--- config.mk ---
export PLATFORM = ihp-sg13g2
export DESIGN_NAME = if_layer_refrac_controller
export DESIGN_NICKNAME = d
export VERILOG_FILES = /design/src/rtl/if_layer_pkg.sv /design/src/rtl/refrac_counter.sv /design/src/rtl/if_layer_refrac_controller.sv
export SDC_FILE = /design/constraint.sdc
export NUM_CORES = 1
export LEC_CHECK = 0
export BUFFER_PORTS_ARGS = -buffer_cell sg13g2_buf_4
export CELL_PAD_IN_SITES_DETAIL_PLACEMENT = 0
export CELL_PAD_IN_SITES_GLOBAL_PLACEMENT = 2
export CORE_ASPECT_RATIO = 0.9
export CORE_MARGIN = 20
export CORE_UTILIZATION = 35
export CTS_BUF_LIST = sg13g2_buf_4 sg13g2_buf_8 sg13g2_buf_16
export DETAILED_ROUTE_END_ITERATION = 8
export PLACE_DENSITY_LB_ADDON = 0.1
export SYNTH_ARGS = -nofsm -noshare
export SYNTH_HDL_FRONTEND = slang
export SYNTH_HIERARCHICAL = 1
export SYNTH_SLANG_ARGS = --single-unit
--- constraint.sdc ---
create_clock -name clk -period 1.2 [get_ports clk]
set_input_delay 0.12 -clock clk [delete_from_list [all_inputs] [get_ports clk]]
set_output_delay 0.12 -clock clk [all_outputs]
set_load 0.01 [all_outputs]
--- src/rtl/if_layer_pkg.sv ---
// rtl/if_layer_pkg.sv - shared types and helpers for the IF layer refractory controller
package if_layer_pkg;

    typedef enum logic {
        INH_NONE = 1'b0,
        INH_WTA  = 1'b1
    } inhibit_mode_e;

    localparam int DEFAULT_REFRAC = 5;

    function automatic int clog2_min1(input int value);
        return (value <= 1) ? 1 : $clog2(value);
    endfunction

endpackage

--- src/rtl/refrac_counter.sv ---
// rtl/refrac_counter.sv - per-neuron refractory down-counter, busy while nonzero
module refrac_counter
    import if_layer_pkg::*;
#(
    parameter int REFRAC = DEFAULT_REFRAC,
    parameter int CNT_W  = clog2_min1(REFRAC + 1)
) (
    input  logic clk,
    input  logic rst_n,
    input  logic en,
    input  logic load,
    output logic busy
);

    localparam logic [CNT_W-1:0] LOAD_VAL = CNT_W'(REFRAC);

    logic [CNT_W-1:0] cnt;

    always_ff @(posedge clk or negedge rst_n) begin
        if (!rst_n) begin
            cnt <= '0;
        end else if (en) begin
            if (load) begin
                cnt <= LOAD_VAL;
            end else if (cnt != '0) begin
                cnt <= cnt - CNT_W'(1);
            end
        end
    end

    assign busy = (cnt != '0);

endmodule

--- src/rtl/if_layer_refrac_controller.sv ---
// rtl/if_layer_refrac_controller.sv - spike acceptance, refractory gating and optional WTA inhibition
module if_layer_refrac_controller
    import if_layer_pkg::*;
#(
    parameter int NUM_NEURONS = 4,
    parameter int REFRAC      = 5,
    parameter int INHIBIT     = 0
) (
    input  logic                                       clk,
    input  logic                                       rst_n,
    input  logic                                       en,
    input  logic [NUM_NEURONS-1:0]                     spike_in,
    output logic [NUM_NEURONS-1:0]                     neuron_rst,
    output logic [NUM_NEURONS-1:0]                     neuron_en,
    output logic [NUM_NEURONS-1:0]                     spike_out,
    output logic                                       winner_valid,
    output logic [clog2_min1(NUM_NEURONS)-1:0]         winner_idx
);

    localparam int            CNT_W = clog2_min1(REFRAC + 1);
    localparam int            IDX_W = clog2_min1(NUM_NEURONS);
    localparam inhibit_mode_e MODE  = (INHIBIT != 0) ? INH_WTA : INH_NONE;

    logic [NUM_NEURONS-1:0] busy;
    logic [NUM_NEURONS-1:0] cand;
    logic [NUM_NEURONS-1:0] win_onehot;
    logic [NUM_NEURONS-1:0] load;
    logic [NUM_NEURONS-1:0] spike_next;
    logic [IDX_W-1:0]       win_idx;
    logic                   any_cand;
    logic                   wta_fire;

    genvar g;
    generate
        for (g = 0; g < NUM_NEURONS; g++) begin : g_cnt
            refrac_counter #(
                .REFRAC (REFRAC),
                .CNT_W  (CNT_W)
            ) u_cnt (
                .clk   (clk),
                .rst_n (rst_n),
                .en    (en),
                .load  (load[g]),
                .busy  (busy[g])
            );
        end
    endgenerate

    assign neuron_en = ~busy;
    assign cand      = {NUM_NEURONS{en}} & spike_in & ~busy;
    assign any_cand  = |cand;

    // Scan high to low so the last hit, i.e. the lowest index, wins.
    always_comb begin
        win_idx    = '0;
        win_onehot = '0;
        for (int i = NUM_NEURONS - 1; i >= 0; i--) begin
            if (cand[i]) begin
                win_idx    = IDX_W'(i);
                win_onehot = '0;
                win_onehot[i] = 1'b1;
            end
        end
    end

    // Under WTA any acceptance resets and silences the whole layer, refractory neurons included.
    assign wta_fire   = (MODE == INH_WTA) && any_cand;
    assign load       = wta_fire ? {NUM_NEURONS{1'b1}} : cand;
    assign spike_next = wta_fire ? win_onehot : cand;

    always_ff @(posedge clk or negedge rst_n) begin
        if (!rst_n) begin
            neuron_rst   <= {NUM_NEURONS{1'b1}};
            spike_out    <= '0;
            winner_valid <= 1'b0;
            winner_idx   <= '0;
        end else if (en) begin
            neuron_rst   <= load;
            spike_out    <= spike_next;
            winner_valid <= any_cand;
            if (any_cand) begin
                winner_idx <= win_idx;
            end
        end else begin
            neuron_rst   <= '0;
            spike_out    <= '0;
            winner_valid <= 1'b0;
        end
    end

endmodule

==> impl_metrics.toml, run 1 <==
[synth]
syn_nets = 115
avgSynthCellArea_um2 = 17.29
synth_area_leaders = "dfrbpq_1 (60%), o21ai_1 (6.8%), inv_1 (6.4%)"
synth-seq-area-share_pct = 60.36
synth-seq-cells = 23
synth_top_area_share_pct = 60.36
syn_inst = 108
yosysWarnings = 7
synth_top_area_cell = "dfrbpq_1"
netlist_area_mm2 = 0.001867
yosysUniqueCellTypes = 16

[detailed_routing]
drtPass1Iterations = 4
wl_per_cell_um = 21.57
ant_nets = 0
vias = 756
via_per_inst = 5.362
drt_iter0_markers = 43
post-route-drc-count = 0
routed_wirelength_mm = 3.042

[sta]
post-route-period-util_pct = 85.74
period_minus_slack_ns = 1.029
fmax_mhz = 971.9
setup_ws_ns = 0.1711
drv_fanout = 0
worst_pin_slew_ns = 0.2040
maxSlewViolCount = 0
max-slew-margin-rel_pct = 91.86
finalClockSkew_ns = 0.002295
rsz0062_at_grt = "false"
hold_viol_final = 0
finalSetupTns_ns = 0
holdWs_ns = 0.1076
setup_viol = 0

[place]
hpwl_mm = 2.424
portBuffers = 21
gp_congestion = 0.4843
pre_cts_ws_ns = 0.1627

[final_layout]
multi_input_area_um2 = 620.5
synthToLayoutAreaGrowth_pct = 22.84
fillers = 299
seqCellArea_mm2 = 0.001127
final_net_count = 149
utilization_pct = 46.47
drive_gt1_share_pct = 27.66
diodes = 0

[global_route]
grt_antenna_before_repair = 0
grt_pass1_wl_mm = 5.090
grt_pass1_vias = 820
track_usage_pct = 3.592
grt-ovfl-total = 0
grt_max_degree = 8

[worst_setup_path]
critPathKind = "flip-flop to flip-flop"
cp-end-kind = "flip-flop"
required_ns = 1.27
cpPeakStageDelay_ns = 0.20
crit_fanout = 7
crit_chain = "nor2_2, nand2b_1, nor2b_1, and2_1, nor2b_1, o21ai_1, o21ai_1"
arrival_ns = 1.10
worstSetupStartpointType = "flip-flop"
critPathSlowestCell = "dfrbpq_1"

[clocking]
post-cts-setup-buffers = 0
cts_sinks = 23
insertion_delay_ns = 0.19
cts_hold_buf = 0
cts-root-buf = "buf_4"
ctsResizeCount = 0
htree_levels = 2
numCtsBuffers = 5
clk_pin_slew_ns = 0.04
cts_tree = "done"
clockBufferDepth = 2

[floorplan]
initial_core_util_pct = 37.83
ios = 22
die_y_um = 109.3
dieArea_mm2 = 0.01279
core_region_area_mm2 = 0.004935
rows = 17
die_x_um = 117.0
tap_cells = 0

[run]
maxCapViolations = 0

[pwr]
leakage_nw = 177.2
finalPower_mw = 2.398
vdd_drop_max_mv = 6.246
power_density_mw_per_mm2 = 1046

[worst_hold_path]
hold_path.class = "primary input to flip-flop"

[outcome]
status = "finished clean"
-- state kept, by name (all words and copies together) (netlist names) --
register and flops:
winner_valid 1, g_cnt.u_cnt/cnt 12, winner_idx 2, neuron_rst 4
spike_out 4
-- cell usage in the layout, fill, tap and decap left out --
master    instances
buf_1             6
dfrbpq_1         23
nand2_2           5
inv_1            23
a21o_1            4
and2_1            5
or2_2             1
nor2b_2           3
nand2b_1          8
nor2_1            4
o21ai_1          14
nor2b_1           6
a22oi_1           5
buf_4            26
nor2_2            4
a221oi_1          1
nand2_1           2
nor4_1            1
-- cell usage after synthesis (all sizes together) --
cell / number
nor2: 8
a221oi: 1
or2: 1
nor4: 1
inv: 22
a22oi: 5
and2: 5
nor2b: 9
a21o: 4
nand2: 7
o21ai: 14
dfrbpq: 23
nand2b: 8
-- through the flow --
step / std cells / cell area, um2
2_1_floorplan: 108 / 1867
3_3_place_gp: 135 / 2215
3_5_place_dp: 135 / 2215
4_1_cts: 141 / 2293
5_1_grt: 141 / 2293
6_report: 141 / 2293
-- cell type report --
class | count | area share [%]
sequential | 23 | 49.13
multi-input combinational | 63 | 27.06
timing repair buffer | 27 | 15.19
inverter | 22 | 5.222
clock buffer | 5 | 3.165
clock inverter | 1 | 0.2373
-- routing by layer --
| layer | track usage, % | up-vias | routed length (um) |
|---|---|---|---|
| Metal1 | - | 434 | - |
| Metal5 | 0 | - | 0 |
| Metal2 | 9.018 | 316 | 1703 |
| Metal3 | 5.754 | 6 | 1328 |
| Metal4 | 0 | 0 | 11 |
-- power breakdown --
group          switching (mW)  total [mW]  internal, mW
clock                   0.157       0.313         0.156
combinational           0.303       0.652         0.349
sequential              0.100        1.43          1.33
-- critical path: cells and delay by family, from the launching register on --
kind,cells,cell delay [ns]
DFF,1,0.20
and+or+nand+nor,5,0.55
AOI/OAI and AO/OA,2,0.16
-- worst paths after layout --
path                                                   start                                end  slack, ns  cells after the start
max reg2reg                g_cnt[0].u_cnt/cnt[0]$_DFFE_PN0P_  g_cnt[0].u_cnt/cnt[1]$_DFFE_PN0P_       0.17                      7
max                        g_cnt[0].u_cnt/cnt[0]$_DFFE_PN0P_  g_cnt[0].u_cnt/cnt[1]$_DFFE_PN0P_       0.17                      7
min reg2reg                        winner_idx[1]$_DFFE_PN0P_          winner_idx[1]$_DFFE_PN0P_       0.30                      2
max in group asynchronous                              rst_n            neuron_rst[2]$_DFF_PN1_       0.79                      2
min in group asynchronous                              rst_n  g_cnt[1].u_cnt/cnt[2]$_DFFE_PN0P_       0.14                      1
min                                                       en            neuron_rst[2]$_DFF_PN1_       0.11                      2
-- cells by family (layout without fill, tap and decap cells) --
| logic type | after synthesis | after routing | share of synthesized area, % |
|---|---|---|---|
| and+or+nand+nor | 39 | 39 | 20.02 |
| buffers and inverters | 22 | 55 | 6.415 |
| AOI/OAI and AO/OA | 24 | 24 | 13.21 |
| DFF | 23 | 23 | 60.36 |
(Power assumes the default switching activity.)
==> run 2, diff against run 1 <==
--- a/config.mk
+++ b/config.mk
@@ -10,7 +10,7 @@
 export CELL_PAD_IN_SITES_GLOBAL_PLACEMENT = 2
 export CORE_ASPECT_RATIO = 0.9
 export CORE_MARGIN = 20
-export CORE_UTILIZATION = 35
+export CORE_UTILIZATION = 25
 export CTS_BUF_LIST = sg13g2_buf_4 sg13g2_buf_8 sg13g2_buf_16
 export DETAILED_ROUTE_END_ITERATION = 8
 export PLACE_DENSITY_LB_ADDON = 0.1
==> constraint.sdc (replaced) <==
create_clock -name clk -period 1.1 [get_ports clk]
set_input_delay 0.11 -clock clk [delete_from_list [all_inputs] [get_ports clk]]
set_output_delay 0.11 -clock clk [all_outputs]
set_load 0.01 [all_outputs]
==> run 2 against run 1 <==
Wire length rose by 10%. Final area increased by 0.71%. Maximum frequency grew 4.9%.
==> impl_metrics.toml, run 2 (synthesized netlist as in run 1, its figures left out) <==
[outcome]
status = "finished clean"

[clocking]
htree_levels = 2
cts-root-buf = "buf_4"
insertion_delay_ns = 0.19
cts_hold_buf = 0
cts_tree = "done"
numCtsBuffers = 5
clk_pin_slew_ns = 0.04
cts_sinks = 23
clockBufferDepth = 2

[sta]
rsz0062_at_grt = "false"
maxSlewViolCount = 0
finalSetupTns_ns = 0
hold_viol_final = 0
drv_fanout = 0
finalClockSkew_ns = 0.002657
period_minus_slack_ns = 0.9812
post-route-period-util_pct = 89.20
fmax_mhz = 1019
setup_ws_ns = 0.1188
setup_viol = 0
worst_pin_slew_ns = 0.2336
holdWs_ns = 0.09027
max-slew-margin-rel_pct = 90.68

[detailed_routing]
via_per_inst = 5.357
drtPass1Iterations = 4
routed_wirelength_mm = 3.350
ant_nets = 0
drt_iter0_markers = 16
vias = 766
wl_per_cell_um = 23.43
post-route-drc-count = 0

[worst_hold_path]
hold_path.class = "primary input to flip-flop"
min-delay-start = "en"
min_delay_worst_endpoint = "neuron_rst[2]$_DFF_PN1_"
whs_path_depth = 2

[global_route]
track_usage_pct = 3.160
grt-ovfl-total = 0
grtUsagemetal3_pct = 5.156
grt.metal4_usage_pct = 0
grt_max_degree = 9
grt_pass1_vias = 854
use_metal2_pct = 7.899
busiest_layer = "Metal2"
grt_pass1_wl_mm = 5.472
grt_antenna_before_repair = 0

[floorplan]
die_y_um = 122.0
dieArea_mm2 = 0.01599
initial_core_util_pct = 27.22
die_x_um = 131.1
core_region_area_mm2 = 0.006858
rows = 20
tap_cells = 0
ios = 22

[worst_setup_path]
critPathKind = "flip-flop to flip-flop"
r2r-end = "g_cnt[2].u_cnt/cnt[1]$_DFFE_PN0P_"
cp_top_family = "simple AND/OR/NAND/NOR gates"
r2r_slack_ns = 0.12
rr_worst_depth = 8
cpPeakStageDelay_ns = 0.20
worstSetupStartpointType = "flip-flop"
required_ns = 1.17
cp-end-kind = "flip-flop"
worst-path-stages = 8
cp_common_cell = "o21ai_1"
crit_chain = "nor2_2, nand2b_1, nor2b_2, nand2_1, inv_1, nor2b_1, o21ai_1, o21ai_1"
crit_buf_inv = 1
critPathSlowestCell = "dfrbpq_1"
r2r-start = "g_cnt[2].u_cnt/cnt[0]$_DFFE_PN0P_"
arrival_ns = 1.05
crit_fanout = 6

[final_layout]
utilization_pct = 33.68
final_cell_area_mm2 = 0.002310
synthToLayoutAreaGrowth_pct = 23.71
final_common_cell = "buf_4"
regMostFlops = "g_cnt.u_cnt/cnt"
final_net_count = 151
largest_registers = "g_cnt.u_cnt/cnt x12, neuron_rst x4, spike_out x4"
largest_reg_flops = 12
drive_gt1_share_pct = 27.97
layout_common_cells = "buf_4 (26), dfrbpq_1 (23), inv_1 (22)"
diodes = 0

[place]
place_area_mm2 = 0.002223
pre_cts_ws_ns = 0.1142
gp_congestion = 0.4920
hpwl_mm = 2.667
portBuffers = 21

[pwr]
vdd_drop_max_mv = 7.931
swShare_pct = 23.81
leakage_nw = 294.2
p_switching_mw = 0.6288
power_frac_clock_pct = 13.3
intPower_mw = 2.012
power_frac_seq_pct = 59.2
p_comb_share_pct = 27.5
power_density_mw_per_mm2 = 1143

[run]
maxCapViolations = 0
==> run 2: cell types whose count changed in the layout (fill, tap and decap cells not counted), sizes merged <==
cell  delta
buf      +2
==> run 2: final cells by class <==
| type | instances | area (um2) |
|---|---|---|
| fillers | 461 | 4549 |
| clock buffers | 5 | 72.58 |
| multi-input cells | 63 | 620.5 |
| clock inverters | 1 | 5.443 |
| repair buffers | 29 | 362.9 |
| flip-flops and latches | 23 | 1127 |
| inverters | 22 | 121.6 |
==> run 2: through the flow <==
stage / cells / total power [mW]
floorplan: 108 / 1.964
global placement: 136 / 2.315
detailed placement: 136 / 2.318
CTS: 142 / 2.678
global route: 143 / 2.798
finish: 143 / 2.641
==> run 2: what timing repair did <==
action / in CTS / in global routing
setup buffers: 0 / 1
setup endpoints to repair: 0 / 2
gates resized for setup: 0 / 1
==> run 2: routing by layer <==
| metal | wire, um | part of all wire, % |
|---|---|---|
| Metal3 | 1544 | 46 |
| Metal5 | 0 | 0 |
| Metal2 | 1806 | 54 |
| Metal4 | 0 | 0 |
==> run 2: power groups by stage <==
stage               clock, mW  combinational, mW  sequential (mW)
floorplan                   0              0.399             1.56
global placement            0              0.735             1.58
detailed placement          0              0.737             1.58
CTS                     0.372              0.740             1.57
global route            0.399              0.812             1.59
finish                  0.350              0.727             1.56
==> run 2: how the worst max path moves through the flow <==
stage	from	end	slack (ns)
2_1_floorplan	g_cnt[0].u_cnt/cnt[0]$_DFFE_PN0P_	g_cnt[0].u_cnt/cnt[1]$_DFFE_PN0P_	0.25
3_3_place_gp	g_cnt[1].u_cnt/cnt[1]$_DFFE_PN0P_	g_cnt[1].u_cnt/cnt[1]$_DFFE_PN0P_	0.11
3_5_place_dp	g_cnt[3].u_cnt/cnt[0]$_DFFE_PN0P_	g_cnt[3].u_cnt/cnt[1]$_DFFE_PN0P_	0.11
4_1_cts	g_cnt[3].u_cnt/cnt[0]$_DFFE_PN0P_	g_cnt[3].u_cnt/cnt[1]$_DFFE_PN0P_	0.09
5_1_grt	g_cnt[2].u_cnt/cnt[0]$_DFFE_PN0P_	g_cnt[2].u_cnt/cnt[1]$_DFFE_PN0P_	0.007
6_report	g_cnt[2].u_cnt/cnt[0]$_DFFE_PN0P_	g_cnt[2].u_cnt/cnt[1]$_DFFE_PN0P_	0.12
==> run 3, diff against run 2 <==
--- a/config.mk
+++ b/config.mk
@@ -13,7 +13,7 @@
 export CORE_UTILIZATION = 25
 export CTS_BUF_LIST = sg13g2_buf_4 sg13g2_buf_8 sg13g2_buf_16
 export DETAILED_ROUTE_END_ITERATION = 8
-export PLACE_DENSITY_LB_ADDON = 0.1
+export PLACE_DENSITY = 0.6
 export SYNTH_ARGS = -nofsm -noshare
 export SYNTH_HDL_FRONTEND = slang
 export SYNTH_HIERARCHICAL = 1
==> run 3 against run 2 <==
Combinational power shrank 2%. Final area shrank 0.63%. Worst setup slack gained 0.0025 ns. Flip-flop and latch count is the same. Largest cell class unchanged. Non-clock buffer count shrank 2. Total power shrank 0.81%. Hold slack gained 0.014 ns.
==> impl_metrics.toml, run 3 (synthesized netlist as in run 1, its figures left out) <==
[sta]
max-slew-margin-rel_pct = 91.39
hold_viol_final = 0
fmax_mhz = 1022
finalClockSkew_ns = 0.003586
holdWs_ns = 0.1045
setup_viol = 0
rsz0062_at_grt = "false"
setup_ws_ns = 0.1214
finalSetupTns_ns = 0
period_minus_slack_ns = 0.9786
post-route-period-util_pct = 88.97
drv_fanout = 0
worst_pin_slew_ns = 0.2159
maxSlewViolCount = 0

[detailed_routing]
via_per_inst = 5.234
routed_wirelength_mm = 3.168
drt_iter0_markers = 11
wl_per_cell_um = 22.47
vias = 738
post-route-drc-count = 0
drtPass1Iterations = 4
ant_nets = 0

[worst_setup_path]
crit_chain = "nor2_2, nand2b_1, nor2b_2, nand2_2, inv_1, nor2b_1, o21ai_1, o21ai_1"
required_ns = 1.17
worstSetupStartpointType = "flip-flop"
crit_fanout = 5
cp-end-kind = "flip-flop"
critPathKind = "flip-flop to flip-flop"
arrival_ns = 1.05
critPathSlowestCell = "dfrbpq_1"
cpPeakStageDelay_ns = 0.20
cp_top_family = "simple AND/OR/NAND/NOR gates"
crit_buf_inv = 1
cp_common_cell = "o21ai_1"

[clocking]
htree_levels = 2
clockBufferDepth = 2
cts_tree = "done"
numCtsBuffers = 5
insertion_delay_ns = 0.19
clk_pin_slew_ns = 0.04
cts_sinks = 23
cts-root-buf = "buf_4"

[final_layout]
regMostFlops = "g_cnt.u_cnt/cnt"
layout_common_cells = "buf_4 (26), inv_1 (23), dfrbpq_1 (23)"
synthToLayoutAreaGrowth_pct = 22.94
final_common_cell = "buf_4"
diodes = 0
final_net_count = 149
largest_reg_flops = 12
largest_registers = "g_cnt.u_cnt/cnt x12, neuron_rst x4, spike_out x4"
finalNonFillerCells = 141
drive_gt1_share_pct = 28.37

[floorplan]
initial_core_util_pct = 27.22
die_y_um = 122.0
dieArea_mm2 = 0.01599
die_x_um = 131.1
rows = 20
tap_cells = 0
core_region_area_mm2 = 0.006858
ios = 22

[global_route]
grt_pass1_vias = 821
grt_antenna_before_repair = 0
grt_pass1_wl_mm = 4.946
grt_max_degree = 9
grt-ovfl-total = 0
track_usage_pct = 2.909

[place]
hpwl_mm = 2.526
pre_cts_ws_ns = 0.08804
portBuffers = 21
gp_congestion = 0.4860
post-place-cells = 135

[run]
maxCapViolations = 0

[pwr]
leakage_nw = 296.7
finalPower_mw = 2.620
vdd_drop_max_mv = 3.546
power_density_mw_per_mm2 = 1141

[worst_hold_path]
hold_path.class = "primary input to flip-flop"

[outcome]
status = "finished clean"
run 3: cell type report:
class,instances,area (um2)
Clock buffer,5,72.58
Sequential cell,23,1127
Fill cell,453,4563
Inverter,22,119.8
Timing Repair Buffer,27,348.4
Clock inverter,1,5.443
Multi-Input combinational cell,63,622.3
run 3: metal layers:
metal   global-route usage [%]  wire length [um]
Metal2                   6.572              1657
Metal3                   5.244              1507
Metal4                       0                 3
Metal5                       0                 0
run 3: where the power goes:
part	switching, mW	total, mW	internal [mW]
logic	0.329	0.711	0.382
registers	0.112	1.57	1.45
clock network	0.172	0.343	0.170
run 3: worst paths after layout:
| check | from | endpoint | slack (ns) | depth (start not counted) |
|---|---|---|---|---|
| max | g_cnt[1].u_cnt/cnt[0]$_DFFE_PN0P_ | g_cnt[1].u_cnt/cnt[1]$_DFFE_PN0P_ | 0.12 | 8 |
| min in group asynchronous | rst_n | g_cnt[3].u_cnt/cnt[0]$_DFFE_PN0P_ | 0.12 | 1 |
| min | en | neuron_rst[3]$_DFF_PN1_ | 0.10 | 2 |
| max reg2reg | g_cnt[1].u_cnt/cnt[0]$_DFFE_PN0P_ | g_cnt[1].u_cnt/cnt[1]$_DFFE_PN0P_ | 0.12 | 8 |
| min reg2reg | winner_idx[1]$_DFFE_PN0P_ | winner_idx[1]$_DFFE_PN0P_ | 0.30 | 2 |
| max in group asynchronous | rst_n | g_cnt[0].u_cnt/cnt[1]$_DFFE_PN0P_ | 0.69 | 2 |
run 3: timing repair:
| action | 4_1_cts | 5_1_grt |
|---|---|---|
| hold buffers | 0 | 0 |
| endpoints found under the setup margin | 0 | 1 |
| gates resized for setup | 0 | 1 |
| setup buffers | 0 | 0 |
run 3: through the flow:
step,area [um2],utilization [%]
after floorplan,1867,-
after global placement,2215,32.30
after detailed placement,2215,32.30
after CTS,2293,33.44
after global routing,2295,33.47
final,2295,33.47
